The PDK used here is ASAP7 with modified .lib files: the timing, capacitance and power values were changed, while the .lef, .gds and wire RC files are unchanged. All results below are for the modified .lib, and differ from what the original PDK gives.

===== src/rtl/stg_wb.sv =====
// ============================================================================
// Module   : stg_wb
// Brief    : Amber write-back stage. Drives the GP/SR/AR write ports and splits
//            48-bit pair writes into two GP writes. Optional macro
//            AMBER_WB_FWD_EN adds registered bypass copies of the write ports.
// Revision : 1.0 - initial release
// ============================================================================
`default_nettype none

`ifndef HBIT_ADDR
`define HBIT_ADDR 47
`endif
`ifndef HBIT_DATA
`define HBIT_DATA 23
`endif
`ifndef HBIT_OPC
`define HBIT_OPC 7
`endif
`ifndef HBIT_TGT_GP
`define HBIT_TGT_GP 3
`endif
`ifndef HBIT_TGT_SR
`define HBIT_TGT_SR 3
`endif
`ifndef HBIT_TGT_AR
`define HBIT_TGT_AR 3
`endif
`ifndef OPC_NOP
`define OPC_NOP 8'h00
`endif
`ifndef OPC_HALT
`define OPC_HALT 8'h3F
`endif

module stg_wb #(
    parameter int RETIRE_W     = 48,
    parameter int GP_PAIR_WRAP = 1
) (
    input  logic                    iw_clk,
    input  logic                    iw_rst,
    input  logic [`HBIT_ADDR:0]     iw_pc,
    input  logic [`HBIT_DATA:0]     iw_instr,
    input  logic [`HBIT_OPC:0]      iw_opc,
    input  logic [`HBIT_TGT_GP:0]   iw_tgt_gp,
    input  logic                    iw_tgt_gp_we,
    input  logic                    iw_tgt_gp_wide,
    input  logic [`HBIT_TGT_SR:0]   iw_tgt_sr,
    input  logic                    iw_tgt_sr_we,
    input  logic [`HBIT_TGT_AR:0]   iw_tgt_ar,
    input  logic                    iw_tgt_ar_we,
    input  logic [`HBIT_DATA:0]     iw_result,
    input  logic [`HBIT_ADDR:0]     iw_sr_result,
    input  logic [`HBIT_ADDR:0]     iw_ar_result,
    output logic                    ow_gp_we,
    output logic [`HBIT_TGT_GP:0]   ow_gp_addr,
    output logic [`HBIT_DATA:0]     ow_gp_wdata,
    output logic                    ow_sr_we,
    output logic [`HBIT_TGT_SR:0]   ow_sr_addr,
    output logic [`HBIT_ADDR:0]     ow_sr_wdata,
    output logic                    ow_ar_we,
    output logic [`HBIT_TGT_AR:0]   ow_ar_addr,
    output logic [`HBIT_ADDR:0]     ow_ar_wdata,
`ifdef AMBER_WB_FWD_EN
    output logic                    ow_fwd_gp_we,
    output logic [`HBIT_TGT_GP:0]   ow_fwd_gp_addr,
    output logic [`HBIT_DATA:0]     ow_fwd_gp_data,
    output logic                    ow_fwd_sr_we,
    output logic [`HBIT_TGT_SR:0]   ow_fwd_sr_addr,
    output logic [`HBIT_ADDR:0]     ow_fwd_sr_data,
    output logic                    ow_fwd_ar_we,
    output logic [`HBIT_TGT_AR:0]   ow_fwd_ar_addr,
    output logic [`HBIT_ADDR:0]     ow_fwd_ar_data,
`endif
    output logic                    ow_stall,
    output logic                    ow_halted,
    output logic [RETIRE_W-1:0]     ow_retired
);

    typedef enum logic [0:0] {
        WB_IDLE = 1'b0,
        WB_HI   = 1'b1
    } wb_state_t;

    localparam logic [`HBIT_TGT_GP:0] c_GP_TOP   = '1;
    localparam logic [`HBIT_TGT_GP:0] c_GP_ONE   = {{`HBIT_TGT_GP{1'b0}}, 1'b1};
    localparam logic [RETIRE_W-1:0]   c_RET_ONE  = {{(RETIRE_W-1){1'b0}}, 1'b1};

    wb_state_t                r_state;
    logic                     r_halted;
    logic [RETIRE_W-1:0]      r_retired;
    logic                     r_hi_we;
    logic [`HBIT_TGT_GP:0]    r_hi_addr;
    logic [`HBIT_DATA:0]      r_hi_data;

    logic                     r_gp_we;
    logic [`HBIT_TGT_GP:0]    r_gp_addr;
    logic [`HBIT_DATA:0]      r_gp_wdata;
    logic                     r_sr_we;
    logic [`HBIT_TGT_SR:0]    r_sr_addr;
    logic [`HBIT_ADDR:0]      r_sr_wdata;
    logic                     r_ar_we;
    logic [`HBIT_TGT_AR:0]    r_ar_addr;
    logic [`HBIT_ADDR:0]      r_ar_wdata;

    logic w_bubble;
    logic w_unused_ok;

    // pc/instr travel with the bundle for debug visibility only
    assign w_unused_ok = &{1'b0, iw_pc, iw_instr};

    assign w_bubble = (iw_opc == `OPC_NOP) && !iw_tgt_gp_we
                      && !iw_tgt_sr_we && !iw_tgt_ar_we;

    always_ff @(posedge iw_clk) begin
        if (!iw_rst) begin
            r_state    <= WB_IDLE;
            r_halted   <= 1'b0;
            r_retired  <= '0;
            r_hi_we    <= 1'b0;
            r_hi_addr  <= '0;
            r_hi_data  <= '0;
            r_gp_we    <= 1'b0;
            r_gp_addr  <= '0;
            r_gp_wdata <= '0;
            r_sr_we    <= 1'b0;
            r_sr_addr  <= '0;
            r_sr_wdata <= '0;
            r_ar_we    <= 1'b0;
            r_ar_addr  <= '0;
            r_ar_wdata <= '0;
        end else begin
            r_gp_we <= 1'b0;
            r_sr_we <= 1'b0;
            r_ar_we <= 1'b0;
            case (r_state)
                WB_IDLE: begin
                    if (!r_halted) begin
                        if (iw_tgt_gp_we) begin
                            r_gp_we   <= 1'b1;
                            r_gp_addr <= iw_tgt_gp;
                            if (iw_tgt_gp_wide) begin
                                r_gp_wdata <= iw_ar_result[`HBIT_DATA:0];
                                r_hi_data  <= iw_ar_result[`HBIT_ADDR:`HBIT_DATA+1];
                                r_hi_addr  <= iw_tgt_gp + c_GP_ONE;
                                // top register: high half wraps to GP0 or is dropped
                                r_hi_we    <= (GP_PAIR_WRAP != 0) || (iw_tgt_gp != c_GP_TOP);
                                r_state    <= WB_HI;
                            end else begin
                                r_gp_wdata <= iw_result;
                            end
                        end
                        if (iw_tgt_sr_we) begin
                            r_sr_we    <= 1'b1;
                            r_sr_addr  <= iw_tgt_sr;
                            r_sr_wdata <= iw_sr_result;
                        end
                        if (iw_tgt_ar_we) begin
                            r_ar_we    <= 1'b1;
                            r_ar_addr  <= iw_tgt_ar;
                            r_ar_wdata <= iw_ar_result;
                        end
                        if (!w_bubble) begin
                            r_retired <= r_retired + c_RET_ONE;
                        end
                        if (iw_opc == `OPC_HALT) begin
                            r_halted <= 1'b1;
                        end
                    end
                end
                WB_HI: begin
                    r_gp_we    <= r_hi_we;
                    r_gp_addr  <= r_hi_addr;
                    r_gp_wdata <= r_hi_data;
                    r_state    <= WB_IDLE;
                end
                default: r_state <= WB_IDLE;
            endcase
        end
    end

    assign ow_gp_we    = r_gp_we;
    assign ow_gp_addr  = r_gp_addr;
    assign ow_gp_wdata = r_gp_wdata;
    assign ow_sr_we    = r_sr_we;
    assign ow_sr_addr  = r_sr_addr;
    assign ow_sr_wdata = r_sr_wdata;
    assign ow_ar_we    = r_ar_we;
    assign ow_ar_addr  = r_ar_addr;
    assign ow_ar_wdata = r_ar_wdata;
    assign ow_stall    = (r_state == WB_HI);
    assign ow_halted   = r_halted;
    assign ow_retired  = r_retired;

`ifdef AMBER_WB_FWD_EN
    always_ff @(posedge iw_clk) begin
        if (!iw_rst) begin
            ow_fwd_gp_we   <= 1'b0;
            ow_fwd_gp_addr <= '0;
            ow_fwd_gp_data <= '0;
            ow_fwd_sr_we   <= 1'b0;
            ow_fwd_sr_addr <= '0;
            ow_fwd_sr_data <= '0;
            ow_fwd_ar_we   <= 1'b0;
            ow_fwd_ar_addr <= '0;
            ow_fwd_ar_data <= '0;
        end else begin
            ow_fwd_gp_we   <= r_gp_we;
            ow_fwd_gp_addr <= r_gp_addr;
            ow_fwd_gp_data <= r_gp_wdata;
            ow_fwd_sr_we   <= r_sr_we;
            ow_fwd_sr_addr <= r_sr_addr;
            ow_fwd_sr_data <= r_sr_wdata;
            ow_fwd_ar_we   <= r_ar_we;
            ow_fwd_ar_addr <= r_ar_addr;
            ow_fwd_ar_data <= r_ar_wdata;
        end
    end
`endif

endmodule

`default_nettype wire


===== config.mk =====
export PLATFORM = asap7
export DESIGN_NAME = stg_wb
export DESIGN_NICKNAME = d
export VERILOG_FILES = /design/src/rtl/stg_wb.sv
export SDC_FILE = /design/constraint.sdc
export NUM_CORES = 1
export LEC_CHECK = 0
export ABC_AREA = 1
export BC_NLDM_LIB_FILES = /design/modified/asap7sc7p5t_AO_RVT_FF_nldm_211120.lib /design/modified/asap7sc7p5t_INVBUF_RVT_FF_nldm_220122.lib /design/modified/asap7sc7p5t_OA_RVT_FF_nldm_211120.lib /design/modified/asap7sc7p5t_SIMPLE_RVT_FF_nldm_211120.lib /design/modified/asap7sc7p5t_SEQ_RVT_FF_nldm_220123.lib
export BUFFER_PORTS_ARGS = -buffer_cell BUFx2_ASAP7_75t_R
export CAP_MARGIN = 20
export CELL_PAD_IN_SITES_DETAIL_PLACEMENT = 1
export CELL_PAD_IN_SITES_GLOBAL_PLACEMENT = 2
export CORE_ASPECT_RATIO = 0.5
export CORE_MARGIN = 1
export CORE_UTILIZATION = 34
export CORNER = BC
export CTS_BUF_LIST = BUFx8_ASAP7_75t_R
export DETAILED_ROUTE_END_ITERATION = 7
export PLACE_DENSITY_LB_ADDON = 0.1
export SLEW_MARGIN = 20
export SYNTH_ARGS = -nofsm -noshare
export SYNTH_HDL_FRONTEND = slang
export SYNTH_SLANG_ARGS = --single-unit
export TNS_END_PERCENT = 10

===== constraint.sdc =====
# times in ps, capacitances in fF
create_clock -name iw_clk -period 700 [get_ports iw_clk]
set_input_delay 35 -clock iw_clk [delete_from_list [all_inputs] [get_ports iw_clk]]
set_output_delay 35 -clock iw_clk [all_outputs]
set_load 3 [all_outputs]

===== asap7_excerpts/config.mk =====
# From asap7/config.mk (excerpt)
# The design's config.mk overrides what is set with ?=.
export DONT_USE_CELLS          = *x1p*_ASAP7* *xp*_ASAP7*
export DONT_USE_CELLS          += SDF* ICG*
export IO_PLACER_H             ?= M4
export IO_PLACER_V             ?= M5
export MIN_ROUTING_LAYER       ?= M2
export MIN_CLK_ROUTING_LAYER   ?= M4
export MAX_ROUTING_LAYER       ?= M7

===== asap7_excerpts/tech.lef =====
# From asap7/lef/asap7_tech_1x_201209.lef (excerpt)
LAYER M2
  TYPE ROUTING ;
  DIRECTION HORIZONTAL ;
  WIDTH 0.018 ;
  PITCH 0.045 0.036 ;
END M2
LAYER M3
  TYPE ROUTING ;
  DIRECTION VERTICAL ;
  PITCH 0.036 ;
  WIDTH 0.018 ;
END M3
LAYER M4
  TYPE ROUTING ;
  DIRECTION HORIZONTAL ;
  PITCH 0.048 ;
  WIDTH 0.024 ;
END M4
LAYER M5
  TYPE ROUTING ;
  DIRECTION VERTICAL ;
  PITCH 0.048 ;
  WIDTH 0.024 ;
END M5
LAYER M6
  TYPE ROUTING ;
  DIRECTION HORIZONTAL ;
  PITCH 0.064 ;
  WIDTH 0.032 ;
END M6
LAYER M7
  TYPE ROUTING ;
  DIRECTION VERTICAL ;
  PITCH 0.064 ;
  WIDTH 0.032 ;
  TYPE ROUTING ;
  DIRECTION VERTICAL ;
END M7
# From asap7/lef/asap7sc7p5t_28_R_1x_220121a.lef (excerpt)
SITE asap7sc7p5t
  CLASS CORE ;
  SIZE 0.054 BY 0.270 ;
END asap7sc7p5t

===== asap7_excerpts/setRC.tcl =====
# From asap7/setRC.tcl (excerpt)
# Resistance in kohm and capacitance in fF, per um of wire. Final timing uses extracted values instead.
set_layer_rc -layer M2 -resistance 4.62311E-02 -capacitance 1.84542E-01
set_layer_rc -layer M3 -resistance 3.63251E-02 -capacitance 1.53955E-01
set_layer_rc -layer M4 -resistance 2.03083E-02 -capacitance 1.89434E-01
set_layer_rc -layer M5 -resistance 1.93005E-02 -capacitance 1.71593E-01
set_layer_rc -layer M6 -resistance 1.18619E-02 -capacitance 1.76146E-01
set_layer_rc -layer M7 -resistance 1.25311E-02 -capacitance 1.47030E-01
set_wire_rc -signal -resistance 3.23151E-02 -capacitance 1.73323E-01
set_wire_rc -clock -resistance 5.13971E-02 -capacitance 1.44549E-01

===== asap7_excerpts/modified/cells.lib =====
/* Modified .lib (not the original ASAP7 values) */
/* An excerpt, not the whole library; the values are the modified ones that the flow read. It holds,
   for a selection of cell families, the type with the most instances after synthesis of the first
   run. Some cells of the worst setup path after synthesis of the first run are included. Delay
   tables are given for some arcs of that path, cut to the rows and columns near its slews and
   loads. The other tables are samples, cut to their first index points. All files have the units
   and conditions of the first. Everything else is left out. */
/* /design/modified/asap7sc7p5t_AO_RVT_FF_nldm_211120.lib (modified) */
library (asap7sc7p5t_AO_RVT_FF_nldm_211120) {
  delay_model : table_lookup;
  capacitive_load_unit (1,ff);
  leakage_power_unit : "1pW";
  time_unit : "1ps";
  voltage_unit : "1V";
  nom_voltage : 0.77;
  lu_table_template (delay_template_7x7_x1) {
    variable_1 : input_net_transition;
    variable_2 : total_output_net_capacitance;
  }
  cell (AO22x1_ASAP7_75t_R) {
    area : 0.13122;
    leakage_power () {
      value : 33.0637;
    }
    pin (Y) {
      direction : output;
      function : "(A1 * A2) + (B1 * B2)";
      max_capacitance : 46.08;
      timing () {
        related_pin : "A1";
        timing_sense : positive_unate;
        timing_type : combinational;
        cell_rise (delay_template_7x7_x1) {
          index_1 ("5, 10, 20");
          index_2 ("0.72, 1.44");
          values ( \
            "28.2614, 32.7806", \
            "30.0126, 34.5259", \
            "33.3212, 37.8558" \
          );
        }
      }
    }
    pin (A1) {
      direction : input;
      capacitance : 0.485692;
    }
    pin (A2) {
      direction : input;
      capacitance : 0.527779;
    }
    pin (B1) {
      direction : input;
      capacitance : 0.514199;
    }
    pin (B2) {
      direction : input;
      capacitance : 0.545371;
    }
  }
}
/* /design/modified/asap7sc7p5t_INVBUF_RVT_FF_nldm_220122.lib (modified) */
library (asap7sc7p5t_INVBUF_RVT_FF_nldm_211120) {
  lu_table_template (delay_template_7x7_x1) {
    variable_1 : input_net_transition;
    variable_2 : total_output_net_capacitance;
  }
  power_lut_template (power_template_7x7_x1) {
    variable_1 : input_transition_time;
    variable_2 : total_output_net_capacitance;
  }
  cell (BUFx2_ASAP7_75t_R) {
    area : 0.0729;
    leakage_power () {
      value : 51.3174;
    }
    pin (Y) {
      direction : output;
      function : "A";
      max_capacitance : 92.16;
      timing () {
        related_pin : "A";
        timing_sense : positive_unate;
        timing_type : combinational;
        cell_rise (delay_template_7x7_x1) {
          index_1 ("5, 10, 20");
          index_2 ("1.44, 2.88, 5.76");
          values ( \
            "15.7846, 18.6293, 23.6737", \
            "17.6812, 20.5187, 25.5662", \
            "21.0425, 23.8622, 28.8969" \
          );
        }
      }
    }
    pin (A) {
      direction : input;
      capacitance : 0.559731;
    }
  }
  cell (INVx1_ASAP7_75t_R) {
    area : 0.04374;
    leakage_power () {
      value : 15.0035;
    }
    pin (Y) {
      direction : output;
      function : "!A";
      max_capacitance : 46.08;
      timing () {
        related_pin : "A";
        timing_sense : negative_unate;
        timing_type : combinational;
        cell_rise (delay_template_7x7_x1) {
          index_1 ("10, 20");
          index_2 ("0.72, 1.44");
          values ( \
            "7.67116, 10.176", \
            "10.0762, 13.4033" \
          );
        }
      }
      internal_power () {
        related_pin : "A";
        rise_power (power_template_7x7_x1) {
          index_1 ("5, 10");
          index_2 ("0.72, 1.44");
          values ( \
            "0.213876, 0.220273", \
            "0.205926, 0.209776" \
          );
        }
      }
    }
    pin (A) {
      direction : input;
      capacitance : 0.629019;
    }
  }
}
/* /design/modified/asap7sc7p5t_OA_RVT_FF_nldm_211120.lib (modified) */
library (asap7sc7p5t_OA_RVT_FF_nldm_211120) {
  lu_table_template (delay_template_7x7_x1) {
    variable_1 : input_net_transition;
    variable_2 : total_output_net_capacitance;
  }
  cell (OA211x2_ASAP7_75t_R) {
    area : 0.11664;
    leakage_power () {
      value : 73.6129;
    }
    pin (Y) {
      direction : output;
      function : "(A1 * B * C) + (A2 * B * C)";
      max_capacitance : 92.16;
    }
    pin (A1) {
      direction : input;
      capacitance : 0.470814;
    }
    pin (A2) {
      direction : input;
      capacitance : 0.496265;
    }
    pin (B) {
      direction : input;
      capacitance : 0.380205;
    }
    pin (C) {
      direction : input;
      capacitance : 0.389117;
    }
  }
  cell (OAI21x1_ASAP7_75t_R) {
    area : 0.11664;
    pin (Y) {
      direction : output;
      function : "(!A1 * !A2) + (!B)";
      max_capacitance : 46.08;
      timing () {
        related_pin : "A2";
        timing_sense : negative_unate;
        timing_type : combinational;
        cell_fall (delay_template_7x7_x1) {
          index_1 ("20, 40");
          index_2 ("0.72, 1.44");
          values ( \
            "9.45308, 11.4742", \
            "11.4903, 13.987" \
          );
        }
      }
    }
    pin (A1) {
      direction : input;
      capacitance : 1.07811;
    }
    pin (A2) {
      direction : input;
      capacitance : 0.93866;
    }
    pin (B) {
      direction : input;
      capacitance : 1.19963;
    }
  }
}
/* /design/modified/asap7sc7p5t_SIMPLE_RVT_FF_nldm_211120.lib (modified) */
library (asap7sc7p5t_SIMPLE_RVT_FF_nldm_250407) {
  lu_table_template (delay_template_7x7) {
    variable_1 : input_net_transition;
    variable_2 : total_output_net_capacitance;
  }
  power_lut_template (power_template_7x7) {
    variable_1 : input_transition_time;
    variable_2 : total_output_net_capacitance;
  }
  cell (AND2x2_ASAP7_75t_R) {
    area : 0.08748;
    cell_leakage_power : 35.6419;
    leakage_power () {
      value : 35.6419;
    }
    pin (Y) {
      direction : output;
      function : "(A * B)";
      max_capacitance : 92.16;
      timing () {
        related_pin : "A";
        timing_sense : positive_unate;
        timing_type : combinational;
        cell_rise (delay_template_7x7) {
          index_1 ("5, 10");
          index_2 ("1.44, 2.88");
          values ( \
            "15.5394, 18.2002", \
            "16.5766, 19.2349" \
          );
        }
      }
    }
    pin (A) {
      direction : input;
      capacitance : 0.656011;
    }
    pin (B) {
      direction : input;
      capacitance : 0.669333;
    }
  }
  cell (NAND2x1_ASAP7_75t_R) {
    area : 0.08748;
    cell_leakage_power : 31.3998;
    leakage_power () {
      value : 31.3998;
    }
    pin (Y) {
      direction : output;
      function : "(!A) + (!B)";
      max_capacitance : 46.08;
      internal_power () {
        related_pin : "B";
        rise_power (power_template_7x7) {
          index_1 ("5, 10, 20");
          index_2 ("0.72, 1.44");
          values ( \
            "0.31079, 0.339794", \
            "0.283459, 0.308623", \
            "0.273797, 0.288851" \
          );
        }
      }
    }
    pin (A) {
      direction : input;
      capacitance : 1.06819;
    }
    pin (B) {
      direction : input;
      capacitance : 1.06974;
    }
  }
  cell (NAND2x2_ASAP7_75t_R) {
    area : 0.1458;
    pin (Y) {
      direction : output;
      function : "(!A) + (!B)";
      max_capacitance : 92.16;
      timing () {
        related_pin : "A";
        timing_sense : negative_unate;
        timing_type : combinational;
        cell_rise (delay_template_7x7) {
          index_1 ("10, 20, 40");
          index_2 ("2.88, 5.76, 11.52");
          values ( \
            "17.0678, 22.9798, 34.5657", \
            "21.9824, 28.1503, 39.7725", \
            "29.2533, 37.2965, 50.2755" \
          );
        }
      }
    }
    pin (A) {
      direction : input;
      capacitance : 2.0781;
    }
    pin (B) {
      direction : input;
      capacitance : 2.19954;
    }
  }
  cell (NOR2x1_ASAP7_75t_R) {
    area : 0.08748;
    cell_leakage_power : 23.3952;
    leakage_power () {
      value : 23.3952;
    }
    pin (Y) {
      direction : output;
      function : "(!A * !B)";
      max_capacitance : 46.08;
    }
    pin (A) {
      direction : input;
      capacitance : 1.10033;
    }
    pin (B) {
      direction : input;
      capacitance : 1.11523;
    }
  }
  cell (NOR2x2_ASAP7_75t_R) {
    area : 0.1458;
    pin (Y) {
      direction : output;
      function : "(!A * !B)";
      max_capacitance : 92.16;
      timing () {
        related_pin : "A";
        timing_sense : negative_unate;
        timing_type : combinational;
        cell_fall (delay_template_7x7) {
          index_1 ("20, 40, 80, 160");
          index_2 ("2.88, 5.76, 11.52, 23.04");
          values ( \
            "16.275, 21.1099, 29.6819, 46.5596", \
            "21.0106, 27.284, 37.4883, 54.6459", \
            "27.3146, 35.5696, 48.9514, 69.9974", \
            "35.8641, 46.6118, 64.3174, 91.9272" \
          );
        }
      }
    }
    pin (A) {
      direction : input;
      capacitance : 2.12939;
    }
    pin (B) {
      direction : input;
      capacitance : 2.24885;
    }
  }
  cell (OR4x1_ASAP7_75t_R) {
    area : 0.10206;
    cell_leakage_power : 48.486;
    leakage_power () {
      value : 48.486;
    }
    pin (Y) {
      direction : output;
      function : "(A) + (B) + (C) + (D)";
      max_capacitance : 46.08;
      timing () {
        related_pin : "A";
        timing_sense : positive_unate;
        timing_type : combinational;
        cell_rise (delay_template_7x7) {
          index_1 ("5, 10");
          index_2 ("0.72, 1.44");
          values ( \
            "13.4926, 16.2785", \
            "15.4205, 18.2097" \
          );
        }
      }
    }
    pin (A) {
      direction : input;
      capacitance : 0.578098;
    }
    pin (B) {
      direction : input;
      capacitance : 0.540008;
    }
    pin (C) {
      direction : input;
      capacitance : 0.538854;
    }
    pin (D) {
      direction : input;
      capacitance : 0.55479;
    }
  }
  cell (XNOR2x2_ASAP7_75t_R) {
    area : 0.16038;
    cell_leakage_power : 63.2897;
    leakage_power () {
      value : 63.2897;
    }
    pin (Y) {
      direction : output;
      function : "(A * B) + (!A * !B)";
      max_capacitance : 92.16;
      timing () {
        related_pin : "A";
        timing_sense : non_unate;
        timing_type : combinational;
        cell_rise (delay_template_7x7) {
          index_1 ("5, 10, 20");
          index_2 ("1.44, 2.88, 5.76");
          values ( \
            "36.2868, 40.2547, 47.3786", \
            "38.3087, 42.2861, 49.4029", \
            "41.8476, 45.8199, 52.955" \
          );
        }
      }
    }
    pin (A) {
      direction : input;
      capacitance : 1.01731;
    }
    pin (B) {
      direction : input;
      capacitance : 0.95348;
    }
  }
}
/* /design/modified/asap7sc7p5t_SEQ_RVT_FF_nldm_220123.lib (modified) */
library (asap7sc7p5t_SEQ_RVT_FF_nldm_220123) {
  lu_table_template (delay_template_7x7) {
    variable_1 : input_net_transition;
    variable_2 : total_output_net_capacitance;
  }
  power_lut_template (passive_power_template_7x1) {
    variable_1 : input_transition_time;
  }
  cell (DFFHQNx1_ASAP7_75t_R) {
    area : 0.2916;
    leakage_power () {
      value : 78.363;
    }
    pin (QN) {
      direction : output;
      function : "IQN";
      max_capacitance : 46.08;
      timing () {
        related_pin : "CLK";
        timing_sense : non_unate;
        timing_type : rising_edge;
        cell_rise (delay_template_7x7) {
          index_1 ("5, 10, 20");
          index_2 ("1.44, 2.88, 5.76");
          values ( \
            "50.4372, 57.8447, 70.2433", \
            "52.5222, 59.9382, 72.3646", \
            "56.066, 63.4722, 75.8728" \
          );
        }
      }
    }
    pin (CLK) {
      direction : input;
      capacitance : 0.54811;
      internal_power () {
        when : "(!D * !QN)";
        fall_power (passive_power_template_7x1) {
          index_1 ("5, 10, 20");
          values ( \
            "0.554753, 0.550275, 0.54629" \
          );
        }
      }
    }
    pin (D) {
      direction : input;
      capacitance : 0.652417;
    }
    ff (IQN,IQNN) {
      clocked_on : "CLK";
      next_state : "!D";
    }
  }
}

(results with the modified .lib)
# The excerpt's cells in the synthesized netlist of the first run

Cells by type:

| cell type                     | count | total area (um^2) |
|---|---|---|
| INVx1                         | 379   | 16.577 |
| DFFHQNx1                      | 214   | 62.402 |
| BUFx2                         | 171   | 12.466 |
| NAND2x1                       | 169   | 14.784 |
| OA211x2                       | 118   | 13.764 |
| NOR2x1                        | 105   | 9.185 |
| OAI21x1                       | 69    | 8.048 |
| AND2x2                        | 69    | 6.036 |
| AO22x1                        | 25    | 3.280 |
| NOR2x2                        | 8     | 1.166 |
| NAND2x2                       | 7     | 1.021 |
| XNOR2x2                       | 1     | 0.160 |
| OR4x1                         | 1     | 0.102 |
| types not in the excerpt (18) | 172   | 17.175 |
| total                         | 1508  | 166.168 |

# Cell delays on the worst setup path before layout of the first run

OpenSTA, ideal clock, no wires.

Path type: flip-flop to flip-flop
Clock arrival at the launching flip-flop: 0.0 ps

Arcs:

| cell type | pins      | edge in and out | input slew (ps) | load (fF) | cell delay (ps) | output arrival (ps) |
|---|---|---|---|---|---|---|
| DFFHQNx1  | CLK -> QN | rise -> rise    | 0.0             | 4.82      | 64.1            | 64.1 |
| NOR2x2    | A -> Y    | rise -> fall    | 50.0            | 7.10      | 31.9            | 96.0 |
| NAND2x2   | A -> Y    | fall -> rise    | 38.3            | 3.12      | 29.3            | 125.3 |
| NOR2x2    | A -> Y    | rise -> fall    | 32.5            | 4.29      | 22.0            | 147.3 |
| NAND2x1   | B -> Y    | fall -> rise    | 25.7            | 3.20      | 29.6            | 176.9 |
| NOR2x1    | A -> Y    | rise -> fall    | 37.7            | 1.07      | 18.7            | 195.6 |
| NAND2x1   | B -> Y    | fall -> rise    | 20.3            | 2.63      | 24.9            | 220.5 |
| OAI21x1   | A2 -> Y   | rise -> fall    | 39.1            | 0.63      | 11.1            | 231.6 |
| INVx1     | A -> Y    | fall -> rise    | 13.9            | 0.66      | 8.4             | 239.9 |
| AND2x2    | A -> Y    | rise -> rise    | 9.6             | 0.65      | 15.0            | 255.0 |

Arrival: 255.0 ps
Data required time: 679.5 ps
Slack: 424.5 ps

(results with the modified .lib)
==> results by group, run 1 <==
Synthesis
  • Syn nets: 1726
  • Yosys cell types: 31
  • Syn avg cell area: 0.110 um2
  • Ys async rst share: 0%
  • Sequential fraction of the synthesis area: 37.6%
  • Seq cells post-synth: 214
  • Mapped Cells: 1508
  • Syn Std Cell Area: 166 um2
  • Main flop type after synthesis: DFFHQNx1
  • Yosys warns: 1

STA
  • Worst rel slew slack: 35.7%
  • RSZ-0062 raised after global routing: false
  • Final worst path period need: 398 ps
  • Final hold vios: 0
  • Fin. max-slew vios: 0
  • Fmax: 2.51 GHz
  • Final Cycle Share: 56.9%
  • Measured slew at the worst slew-check pin: 206 ps
  • Final setup viols: 0
  • Setup TNS: 0 ps
  • Final Skew: 5.54 ps

Global routing
  • GRT overflow: 0
  • Vias in the first global route: 13100
  • Total GRT Usage: 8.67%
  • Largest net degree at the start of global routing: 131
  • First-pass GRT wire length: 6540 um

Finish
  • Proportion of layout cells with a drive suffix above 1: 42.8%
  • Final core occ: 41.5%
  • Register area: 62.4 um2
  • Fillcell total: 3357
  • Final net count: 2070
  • Layout area overhead: 19.9%
  • Most common cell after layout, fill and taps aside: BUFx2
  • Footprint of the multi-input gates: 73.7 um2
  • Antenna diodes: 0
  • Most frequent cells in the layout: BUFx2, INVx1, DFFHQNx1

Clock tree
  • CTS Sinks: 214
  • Clock root buffer: BUFx8
  • Num CTS Buffers: 27
  • Worst-case clock buffer depth: 3
  • Clock Latency Late Sink: 80 ps
  • H-tree Lvls: 1
  • Reg clk slew, reported paths: 15 ps
  • TritonCTS clock tree: done

Worst setup path
  • Critical Path Source Type: register
  • Type of destination of the critical path: register
  • CP max FO: 29
  • Worst EP arrival: 468 ps
  • Crit path largest cell delay: 90 ps
  • Crit-path most repeated cell: INVx1
  • CP Class: register to register
  • Critical path's slowest cell: DFFHQNx1
  • Critical-path cell list: AND3x1 -> NAND2x1 -> INVx1 -> AO21x1 -> INVx1
  • Data required time of the critical path: 769 ps

Placement
  • RePlAce Congestion: 0.550
  • Port Buffers: 330
  • DP Wirelength: 3100 um

Power
  • PD cells: 4670 nW/um2
  • VDD IR max: 1660 uV
  • Leakage: 64.0 nW
  • Clock Power Share: 35.6%
  • Net switching power: 297 uW
  • Sequential Power Share: 41.1%
  • Comb pwr share: 23.3%
  • Power Internal: 634 uW
  • Switching share of power: 31.9%

Floorplan
  • Die X: 33.3 um
  • I/O pin total: 403
  • Core ar.: 480 um2
  • Die area: 587 um2
  • Die Ht: 17.6 um
  • Initial Util: 34.6%
  • Std-Cell Rows: 57

Run
  • Max Cap Viol: 0

Detailed routing
  • Drc violations: 0
  • Vias: 12600
  • Drt first pass iters: 4
  • ANT nets after route: 0
  • Vias per cell: 6.28
  • Iteration-0 DRC Markers: 162
  • Final wirelength: 4300 um
  • WL per Instance: 2.14 um

Hold path
  • Hold/Removal Path Class: input pin to register

Status
  • Status: completed
-- routing by layer --
| metal | vias up | wire length [um] | GRT usage [%] |
|---|---|---|---|
| M2 | 6652 | 1620 | 17.1 |
| M3 | 467 | 2200 | 19.9 |
| M1 | 5204 | - | - |
| M5 | 0 | 296 | 2.98 |
| M4 | 313 | 186 | 2.01 |
| M7 | - | 0 | 0 |
| M6 | 0 | 0 | 0 |
-- worst paths after layout --
| check | startpoint | to | slack (ps) | cells after the start |
|---|---|---|---|---|
| worst max-delay path | ow_stall$_SDFF_PP0_ | r_hi_addr[3]$_SDFFE_PN0P_ | 302 | 5 |
| worst min-delay path | iw_result[7] | ow_gp_wdata[7]$_SDFFE_PN0P_ | 7 | 5 |
| worst max register to register | ow_stall$_SDFF_PP0_ | r_hi_addr[3]$_SDFFE_PN0P_ | 302 | 5 |
| worst min register to register | r_hi_data[10]$_SDFFE_PN0P_ | r_hi_data[10]$_SDFFE_PN0P_ | 59 | 2 |
-- cell families after synthesis --
family	synth area share, %
AO/OA/AOI/OAI	20.5
XOR/XNOR	0.193
buffers and inverters	18.1
flip-flops	37.6
AND/OR/NAND/NOR	23.6
-- power groups by stage --
stage / logic, mW / clock network [mW] / registers, mW
floorplan: 0.161 / 0 / 0.392
global placement: 0.200 / 0 / 0.393
detailed placement: 0.201 / 0 / 0.394
CTS: 0.219 / 0.340 / 0.382
global route: 0.228 / 0.357 / 0.383
finish: 0.217 / 0.331 / 0.382
-- worst max-delay path, delay by kind of cell (launching register included) --
| kind | cells | cell delay (ps) |
|---|---|---|
| and+or+nand+nor | 2 | 123 |
| AOI/OAI and AO/OA | 1 | 65 |
| DFF | 1 | 90 |
| buffers and inverters | 2 | 91 |
-- flip-flops by register name, indices dropped and copies added (netlist names) --
signal       cells
ow_gp_wdata     24
r_hi_addr        4
ow_sr_addr       4
r_hi_we          1
ow_sr_wdata     48
r_hi_data       24
ow_sr_we         1
ow_ar_wdata     48
ow_ar_addr       4
ow_halted        1
ow_gp_we         1
ow_retired      48
ow_ar_we         1
ow_stall         1
ow_gp_addr       4
-- layout make-up --
class                   count  share of cell area (%)
multi-input cells         733                    37.0
flip-flops and latches    214                    31.3
repair buffers            493                    18.3
inverters                 383                    8.44
clock buffers              27                    2.37
well taps                 143                    2.09
clock inverters            19                   0.490
-- synth_stat cells, types with 2 or more instances --
master / instances / area, um2
AND4x1: 13 / 1.33
NAND2x1: 169 / 14.8
BUFx3: 3 / 0.262
NAND2x2: 7 / 1.02
OAI21x1: 69 / 8.05
AND3x1: 50 / 4.37
BUFx2: 171 / 12.5
OA21x2: 59 / 6.02
AO21x1: 25 / 2.19
DFFHQNx1: 214 / 62.4
BUFx5: 2 / 0.233
AND2x2: 69 / 6.04
INVx1: 379 / 16.6
NOR3x1: 3 / 0.481
OA211x2: 118 / 13.8
NOR2x1: 105 / 9.19
INVx2: 3 / 0.175
NOR2x2: 8 / 1.17
OAI22x1: 3 / 0.437
AND4x2: 2 / 0.233
AO22x1: 25 / 3.28
BUFx6f: 2 / 0.292
-- stage by stage --
| stage | setup slack (ps) | power (mW) | instances | hold WS (ps) | instance area [um2] |
|---|---|---|---|---|---|
| final | 302 | 0.930 | 2012 | 7.40 | 199 |
| after CTS | 302 | 0.941 | 2011 | 1.82 | 199 |
| after detailed placement | 295 | 0.595 | 1810 | 53.2 | 182 |
| after global routing | 273 | 0.968 | 2012 | 0.556 | 199 |
| after global placement | 299 | 0.593 | 1810 | 53.3 | 182 |
| after floorplan | 425 | 0.553 | 1508 | 32.1 | 166 |
-- what timing repair did --
item,in CTS,in global routing
endpoints found under the setup margin,0,0
hold buffers,155,0
resized for setup,0,0
setup buffers,0,0
endpoints found under the hold margin,152,0
Power figures use the tool's default switching activity.
==> run 2, diff against run 1 <==
- CORE_UTILIZATION: 34 -> 32
- clock period: 700 -> 385 ps (I/O delays scaled with it)
(results with the modified .lib)
==> run 2 against run 1 <==
Effect of this change: design area grew 5.9%; sequential power grew 82%; first-iteration DRC count grew 25%; via count grew 5.7%; wire length grew 5.9%; worst setup slack lost 240 ps; non-clock buffer count grew 153; maximum frequency grew 22%; hold slack lost 4.3 ps; die area grew 5.7%; largest cell class unchanged.
==> results by group, run 2 (synthesized netlist as in run 1, its figures left out) <==
Detailed routing
  • Final wirelength: 4550 um (+5.9%)
  • Vias per cell: 6.15 (-2.0%)
  • Vias: 13400 (+5.7%)
  • ANT nets after route: 0 (unchanged)
  • Drc violations: 0 (unchanged)
  • Drt first pass iters: 4 (unchanged)
  • Iteration-0 DRC Markers: 202 (+25%)
  • WL per Instance: 2.10 um (-1.9%)

Worst setup path
  • R2R Path Start: ow_stall$_SDFF_PP0_
  • Data required time of the critical path: 462 ps (-308 ps)
  • Critical Path Source Type: register
  • CP max FO: 27 (-6.9%)
  • Worst EP arrival: 404 ps (-63 ps)
  • Type of destination of the critical path: register
  • R2R cell count: 8 (+3)
  • FF-to-FF setup slack: 57 ps (-245 ps)
  • CP Class: register to register
  • RR Endpoint: ow_gp_addr[2]$_SDFFE_PN0P_

Finish
  • Most common cell after layout, fill and taps aside: BUFx2
  • Proportion of layout cells with a drive suffix above 1: 47.5% (+4.7 points)
  • Final core occ: 41.1% (-0.34 points)
  • Layout area overhead: 26.9%
  • Final net count: 2222 (+7.3%)
  • Most frequent cells in the layout: BUFx2, INVx1, DFFHQNx1
  • Antenna diodes: 0 (unchanged)
  • Post-route cell area: 211 um2 (+5.9%)

STA
  • Final hold vios: 0 (unchanged)
  • Worst rel slew slack: 44.2% (+8.5 points)
  • RSZ-0062 raised after global routing: false
  • Setup TNS: 0 ps (unchanged)
  • Final Cycle Share: 85.1% (+28 points)
  • Final worst path period need: 328 ps (-70.5 ps)
  • Measured slew at the worst slew-check pin: 179 ps (-27.2 ps)
  • Fin. max-slew vios: 0 (unchanged)
  • Final Skew: 3.99 ps (-1.56 ps)
  • Fmax: 3.05 GHz (+22%)
  • Final setup viols: 0 (unchanged)

Hold path
  • Hold/Removal Path Class: input pin to register
  • Hold Path Sink: ow_gp_wdata[19]$_SDFFE_PN0P_
  • Worst hold path cell count: 5 (unchanged)
  • Hold Crit Start: iw_result[19]

Floorplan
  • Std-Cell Rows: 59 (+3.5%)
  • Die Ht: 18.1 um (+2.7%)
  • Core ar.: 513 um2 (+6.7%)
  • Die area: 620 um2 (+5.7%)
  • I/O pin total: 403 (unchanged)
  • Initial Util: 32.4% (-2.2 points)
  • Die X: 34.2 um (+2.9%)

Power
  • VDD IR max: 3070 uV (+85%)
  • PD cells: 8190 nW/um2 (+75%)
  • Leakage: 68.3 nW (+6.6%)

Clock tree
  • Reg clk slew, reported paths: 16 ps (about the same)
  • H-tree Lvls: 1 (unchanged)
  • Clock root buffer: BUFx8
  • Num CTS Buffers: 26 (-3.7%)
  • CTS Sinks: 214 (unchanged)
  • TritonCTS clock tree: done
  • Clock Latency Late Sink: 79 ps (about the same)
  • Worst-case clock buffer depth: 3 (unchanged)
  • Post-CTS Resized: 0 (unchanged)

Global routing
  • Total GRT Usage: 8.73% (+0.058 points)
  • GRT overflow: 0 (unchanged)
  • Largest net degree at the start of global routing: 71 (-46%)
  • Vias in the first global route: 14100 (+8.1%)
  • First-pass GRT wire length: 7000 um (+6.9%)

Run
  • Max Cap Viol: 0 (unchanged)

Status
  • Status: completed

Placement
  • RePlAce Congestion: 0.556 (+1.1%)
  • Placed cell areas: 183 um2 (+0.85%)
  • DP Wirelength: 3260 um (+5.1%)
  • Port Buffers: 330 (unchanged)
[run 2: changes by cell type in the layout (fill, tap and decap cells not counted), sizes merged]
cell and change:
INV +2, BUF +152
[run 2: through the flow]
| stage | power [mW] | hold slack (ps) | std cells | setup slack (ps) |
|---|---|---|---|---|
| 2_1_floorplan | 1.01 | 16.4 | 1508 | 110 |
| 3_3_place_gp | 1.08 | 37.5 | 1827 | 75.2 |
| 3_5_place_dp | 1.08 | 37.2 | 1827 | 74.8 |
| 4_1_cts | 1.75 | 0.347 | 2171 | 56.1 |
| 5_1_grt | 1.79 | 0.774 | 2171 | 43.7 |
| 6_report | 1.73 | 3.07 | 2171 | 57.4 |
[run 2: layer usage]
layer  GRT usage [%]  up-vias  wire (um)
M3              20.5      508       2380
M1                 -     5510          -
M4              1.84      316        199
M6                 0        0          0
M7                 0        -          0
M2              16.9     7023       1670
M5              2.89        0        298
[run 2: power by group]
group | leakage (nW) | total, mW | switching, mW | internal [mW]
sequential | 18.0 | 0.694 | 0.0148 | 0.679
clock | 2.66 | 0.612 | 0.343 | 0.269
combinational | 47.6 | 0.421 | 0.205 | 0.216
total | 68.3 | 1.73 | 0.563 | 1.16
[run 2: how the worst max path moves through the flow]
stage	from	end	slack, ps
finish	ow_stall$_SDFF_PP0_	ow_gp_addr[2]$_SDFFE_PN0P_	57
global route	ow_stall$_SDFF_PP0_	ow_gp_addr[2]$_SDFFE_PN0P_	44
CTS	ow_stall$_SDFF_PP0_	ow_gp_addr[2]$_SDFFE_PN0P_	56
detailed placement	ow_stall$_SDFF_PP0_	ow_retired[45]$_SDFFE_PN0P_	75
global placement	ow_stall$_SDFF_PP0_	ow_retired[45]$_SDFFE_PN0P_	75
floorplan	ow_retired[0]$_SDFFE_PN0P_	ow_retired[14]$_SDFFE_PN0P_	110
[run 2: what timing repair did]
item | 4_1_cts | 5_1_grt
setup buffers | 0 | 0
hold endpoints to repair | 179 | 0
hold buffers | 297 | 0
[run 2: final cells by class]
class / instances / area, um2
Clock buffer: 26 / 4.55
Inverter: 383 / 16.8
Timing Repair Buffer: 646 / 47.9
Sequential cell: 214 / 62.4
Clock inverter: 21 / 1.25
Tap cell: 148 / 4.32
Multi-Input combinational cell: 733 / 73.7
Fill cell: 3562 / 302
[run 2: worst max-delay path, stage by stage, from the launching register on]
cell and delay (ps):
DFFHQNx1 62, INVx3 36, AO21x1 57, INVx2 49, AO22x1 65, OAI21x1 12
BUFx2 19, INVx1 6, BUFx2 16
==> run 3, diff against run 2 <==
- ABC_AREA: 1 -> unset
- CAP_MARGIN: 20 -> unset
- CORE_UTILIZATION: 32 -> 30
(results with the modified .lib)
==> run 3 against run 2 <==
Effect of this change: sequential power grew 1%; sequential share of layout area grew 0.96 points; synthesized cell count shrank 13%; critical path depth shrank 3; clock skew grew 0.80 ps; die area grew 1.1%; clock-buffer cell count grew 1; power grew 1.8%; design area shrank 3.1%; utilization shrank 1.5 points; critical endpoint is now ow_ar_wdata[23]$_SDFFE_PN0P_; largest cell class unchanged.
==> results by group, run 3 <==
Synthesis
  • Main flop type after synthesis: DFFHQNx1
  • Top cells by area, synth: DFFHQNx1, OA211x2, BUFx2
  • Simple logic cell fraction of the synthesized area: 18.0% (-5.6 points)
  • Post-synthesis compound-gate area fraction: 24.6% (+4.1 points)
  • Post-synth top area cell: DFFHQNx1
  • Combinational family with the most area after synthesis: compound AO/OA/AOI/OAI gates
  • Post-synthesis xor/xnor area fraction: 1.53% (+1.3 points)
  • Most common cell in the netlist: BUFx2
  • Syn nets: 1527 (-12%)
  • Syn Std Cell Area: 158 um2 (-5.1%)
  • Post-synth top cells: BUFx2, DFFHQNx1, INVx1
  • Post-synth top area share: 39.6% (+2.0 points)
  • Sequential fraction of the synthesis area: 39.6% (+2.0 points)
  • Yosys warns: 1 (unchanged)
  • Ys async rst share: 0% (unchanged)
  • Yosys cell types: 36 (+16%)
  • Seq cells post-synth: 214 (unchanged)
  • Post-synthesis adder-cell area fraction: 0% (unchanged)
  • Mapped Cells: 1309 (-13%)
  • Syn avg cell area: 0.120 um2 (+9.3%)

Finish
  • Proportion of layout cells with a drive suffix above 1: 55.5% (+8.1 points)
  • Fillcell total: 3431 (-3.7%)
  • Final net count: 2051 (-7.7%)
  • Most frequent cells in the layout: BUFx2, INVx1, DFFHQNx1
  • Layout area overhead: 29.6%
  • Antenna diodes: 0 (unchanged)
  • Most common cell after layout, fill and taps aside: BUFx2

Clock tree
  • Num CTS Buffers: 26 (unchanged)
  • Post-CTS Resized: 0 (unchanged)
  • Clock Latency Late Sink: 79 ps (about the same)
  • TritonCTS clock tree: done
  • Worst-case clock buffer depth: 3 (unchanged)
  • H-tree Lvls: 1 (unchanged)
  • Reg clk slew, reported paths: 15 ps (about the same)
  • CTS Sinks: 214 (unchanged)
  • Clock root buffer: BUFx8

STA
  • Final Skew: 4.78 ps (+0.798 ps)
  • RSZ-0062 raised after global routing: false
  • Final hold vios: 0 (unchanged)
  • Fin. max-slew vios: 0 (unchanged)
  • Fmax: 3.00 GHz (-1.8%)
  • Setup WS post-layout: 51.3 ps (-6.10 ps)
  • Final Cycle Share: 86.7% (+1.6 points)
  • Setup TNS: 0 ps (unchanged)
  • Final worst path period need: 334 ps (+6.10 ps)
  • Worst rel slew slack: 27.4% (-17 points)
  • Fin Hold WS: 1.42 ps (-1.65 ps)
  • Final setup viols: 0 (unchanged)
  • Measured slew at the worst slew-check pin: 232 ps (+53.6 ps)

Placement
  • DP Wirelength: 3240 um (-0.69%)
  • Worst slack, placed: 57.3 ps (-17.5 ps)
  • Port Buffers: 330 (unchanged)
  • RePlAce Congestion: 0.543 (-2.5%)

Worst setup path
  • Worst EP arrival: 409 ps (+4 ps)
  • Crit path max-delay family: compound AO/OA/AOI/OAI gates
  • Critical path's slowest cell: DFFHQNx1
  • Data required time of the critical path: 460 ps (-2 ps)
  • Critical-path cell list: AND2x2 -> BUFx3 -> AO21x1 -> OA211x2 -> BUFx2
  • Crit path buffers/inverters: 2 (-3)
  • Crit path largest cell delay: 76 ps (+11 ps)
  • Type of destination of the critical path: register
  • CP max FO: 61 (+130%)
  • CP Class: register to register
  • Critical Path Source Type: register

Floorplan
  • Std-Cell Rows: 59 (unchanged)
  • Die area: 627 um2 (+1.1%)
  • Die X: 34.4 um (+0.57%)
  • Die Ht: 18.2 um (+0.54%)
  • I/O pin total: 403 (unchanged)
  • Core ar.: 515 um2 (+0.50%)
  • Initial Util: 30.6% (-1.8 points)

Global routing
  • GRT overflow: 0 (unchanged)
  • Vias in the first global route: 13700 (-3.3%)
  • First-pass GRT wire length: 7120 um (+1.8%)
  • Total GRT Usage: 8.87% (+0.14 points)
  • Largest net degree at the start of global routing: 88 (+24%)

Detailed routing
  • Iteration-0 DRC Markers: 249 (+23%)
  • Final wirelength: 4780 um (+5.0%)
  • Drc violations: 0 (unchanged)
  • WL per Instance: 2.39 um (+14%)
  • Vias: 13600 (+1.6%)
  • Vias per cell: 6.78 (+10%)
  • ANT nets after route: 0 (unchanged)
  • Drt first pass iters: 3 (-1)

Power
  • VDD IR max: 2300 uV (-25%)
  • PD cells: 8610 nW/um2 (+5.1%)
  • Leakage: 67.2 nW (-1.6%)
  • Total power: 1.76 mW (+1.8%)

Hold path
  • Hold/Removal Path Class: input pin to register

Run
  • Max Cap Viol: 0 (unchanged)

Status
  • Status: completed
==> run 3: cell count changes in the layout (fill, tap and decap cells not counted), moves of 49 or more <==
cell     before  now
AO21x1       25  166
NOR2x1      105   19
BUFx2       626  700
OAI21x1      69   11
INVx1       385  214
NAND2x1     169   39
OA21x2       59   10
==> run 3: tightest hold or removal path, stage by stage <==
cell	delay (ps)
BUFx2	13
AO21x1	25
AO21x1	26
AND2x2	15
==> run 3: final timing paths <==
path | start | depth (start not counted) | slack (ps) | to
worst max-delay path | ow_halted$_SDFFE_PN0N_ | 5 | 51 | ow_ar_wdata[23]$_SDFFE_PN0P_
worst min-delay path | iw_result[12] | 4 | 1 | ow_gp_wdata[12]$_SDFFE_PN0P_
worst max register to register | ow_halted$_SDFFE_PN0N_ | 5 | 51 | ow_ar_wdata[23]$_SDFFE_PN0P_
worst min register to register | r_hi_we$_SDFFE_PN0P_ | 1 | 57 | r_hi_we$_SDFFE_PN0P_
==> run 3: per-layer routing <==
metal / global-route usage (%) / vias up / part of all wire (%) / wire [um]
M1: - / 5337 / - / -
M2: 17.6 / 7316 / 37 / 1790
M3: 19.9 / 588 / 51 / 2440
M4: 2.17 / 325 / 4.6 / 222
M5: 3.27 / 0 / 6.8 / 327
M6: 0 / 0 / 0 / 0
M7: 0 / - / 0 / 0
==> run 3: final cells by class <==
cell class	instances	area, um2	share of cell area, %
multi-input combinational	668	69.8	34.2
sequential	214	62.4	30.5
timing repair buffer	723	53.3	26.1
inverter	200	8.75	4.28
clock buffer	27	4.72	2.31
tap	148	4.32	2.11
clock inverter	21	1.02	0.500
==> run 3: what timing repair did <==
action / CTS / global route
hold buffers: 327 / 44
setup buffers: 0 / 0
hold endpoints to repair: 159 / 34
==> run 3: stage by stage <==
step | area [um2] | std cells | util (%)
finish | 204 | 2001 | 39.7
CTS | 201 | 1957 | 39.0
global route | 204 | 2001 | 39.7
detailed placement | 172 | 1582 | 33.3
floorplan | 158 | 1309 | -
global placement | 172 | 1582 | 33.3
==> run 3: cell families (layout without fill, tap and decap cells) <==
group	after synthesis	in the layout
AO/OA/AOI/OAI	363	363
AND/OR/NAND/NOR	290	290
XOR/XNOR	15	15
buffers and inverters	427	971
flip-flops	214	214
==> run 3: power by group <==
part | switching, mW | leakage [nW] | internal [mW]
Sequential | 0.0226 | 18.0 | 0.680
Clock | 0.336 | 2.63 | 0.271
Combinational | 0.199 | 46.5 | 0.252
Total | 0.557 | 67.2 | 1.20
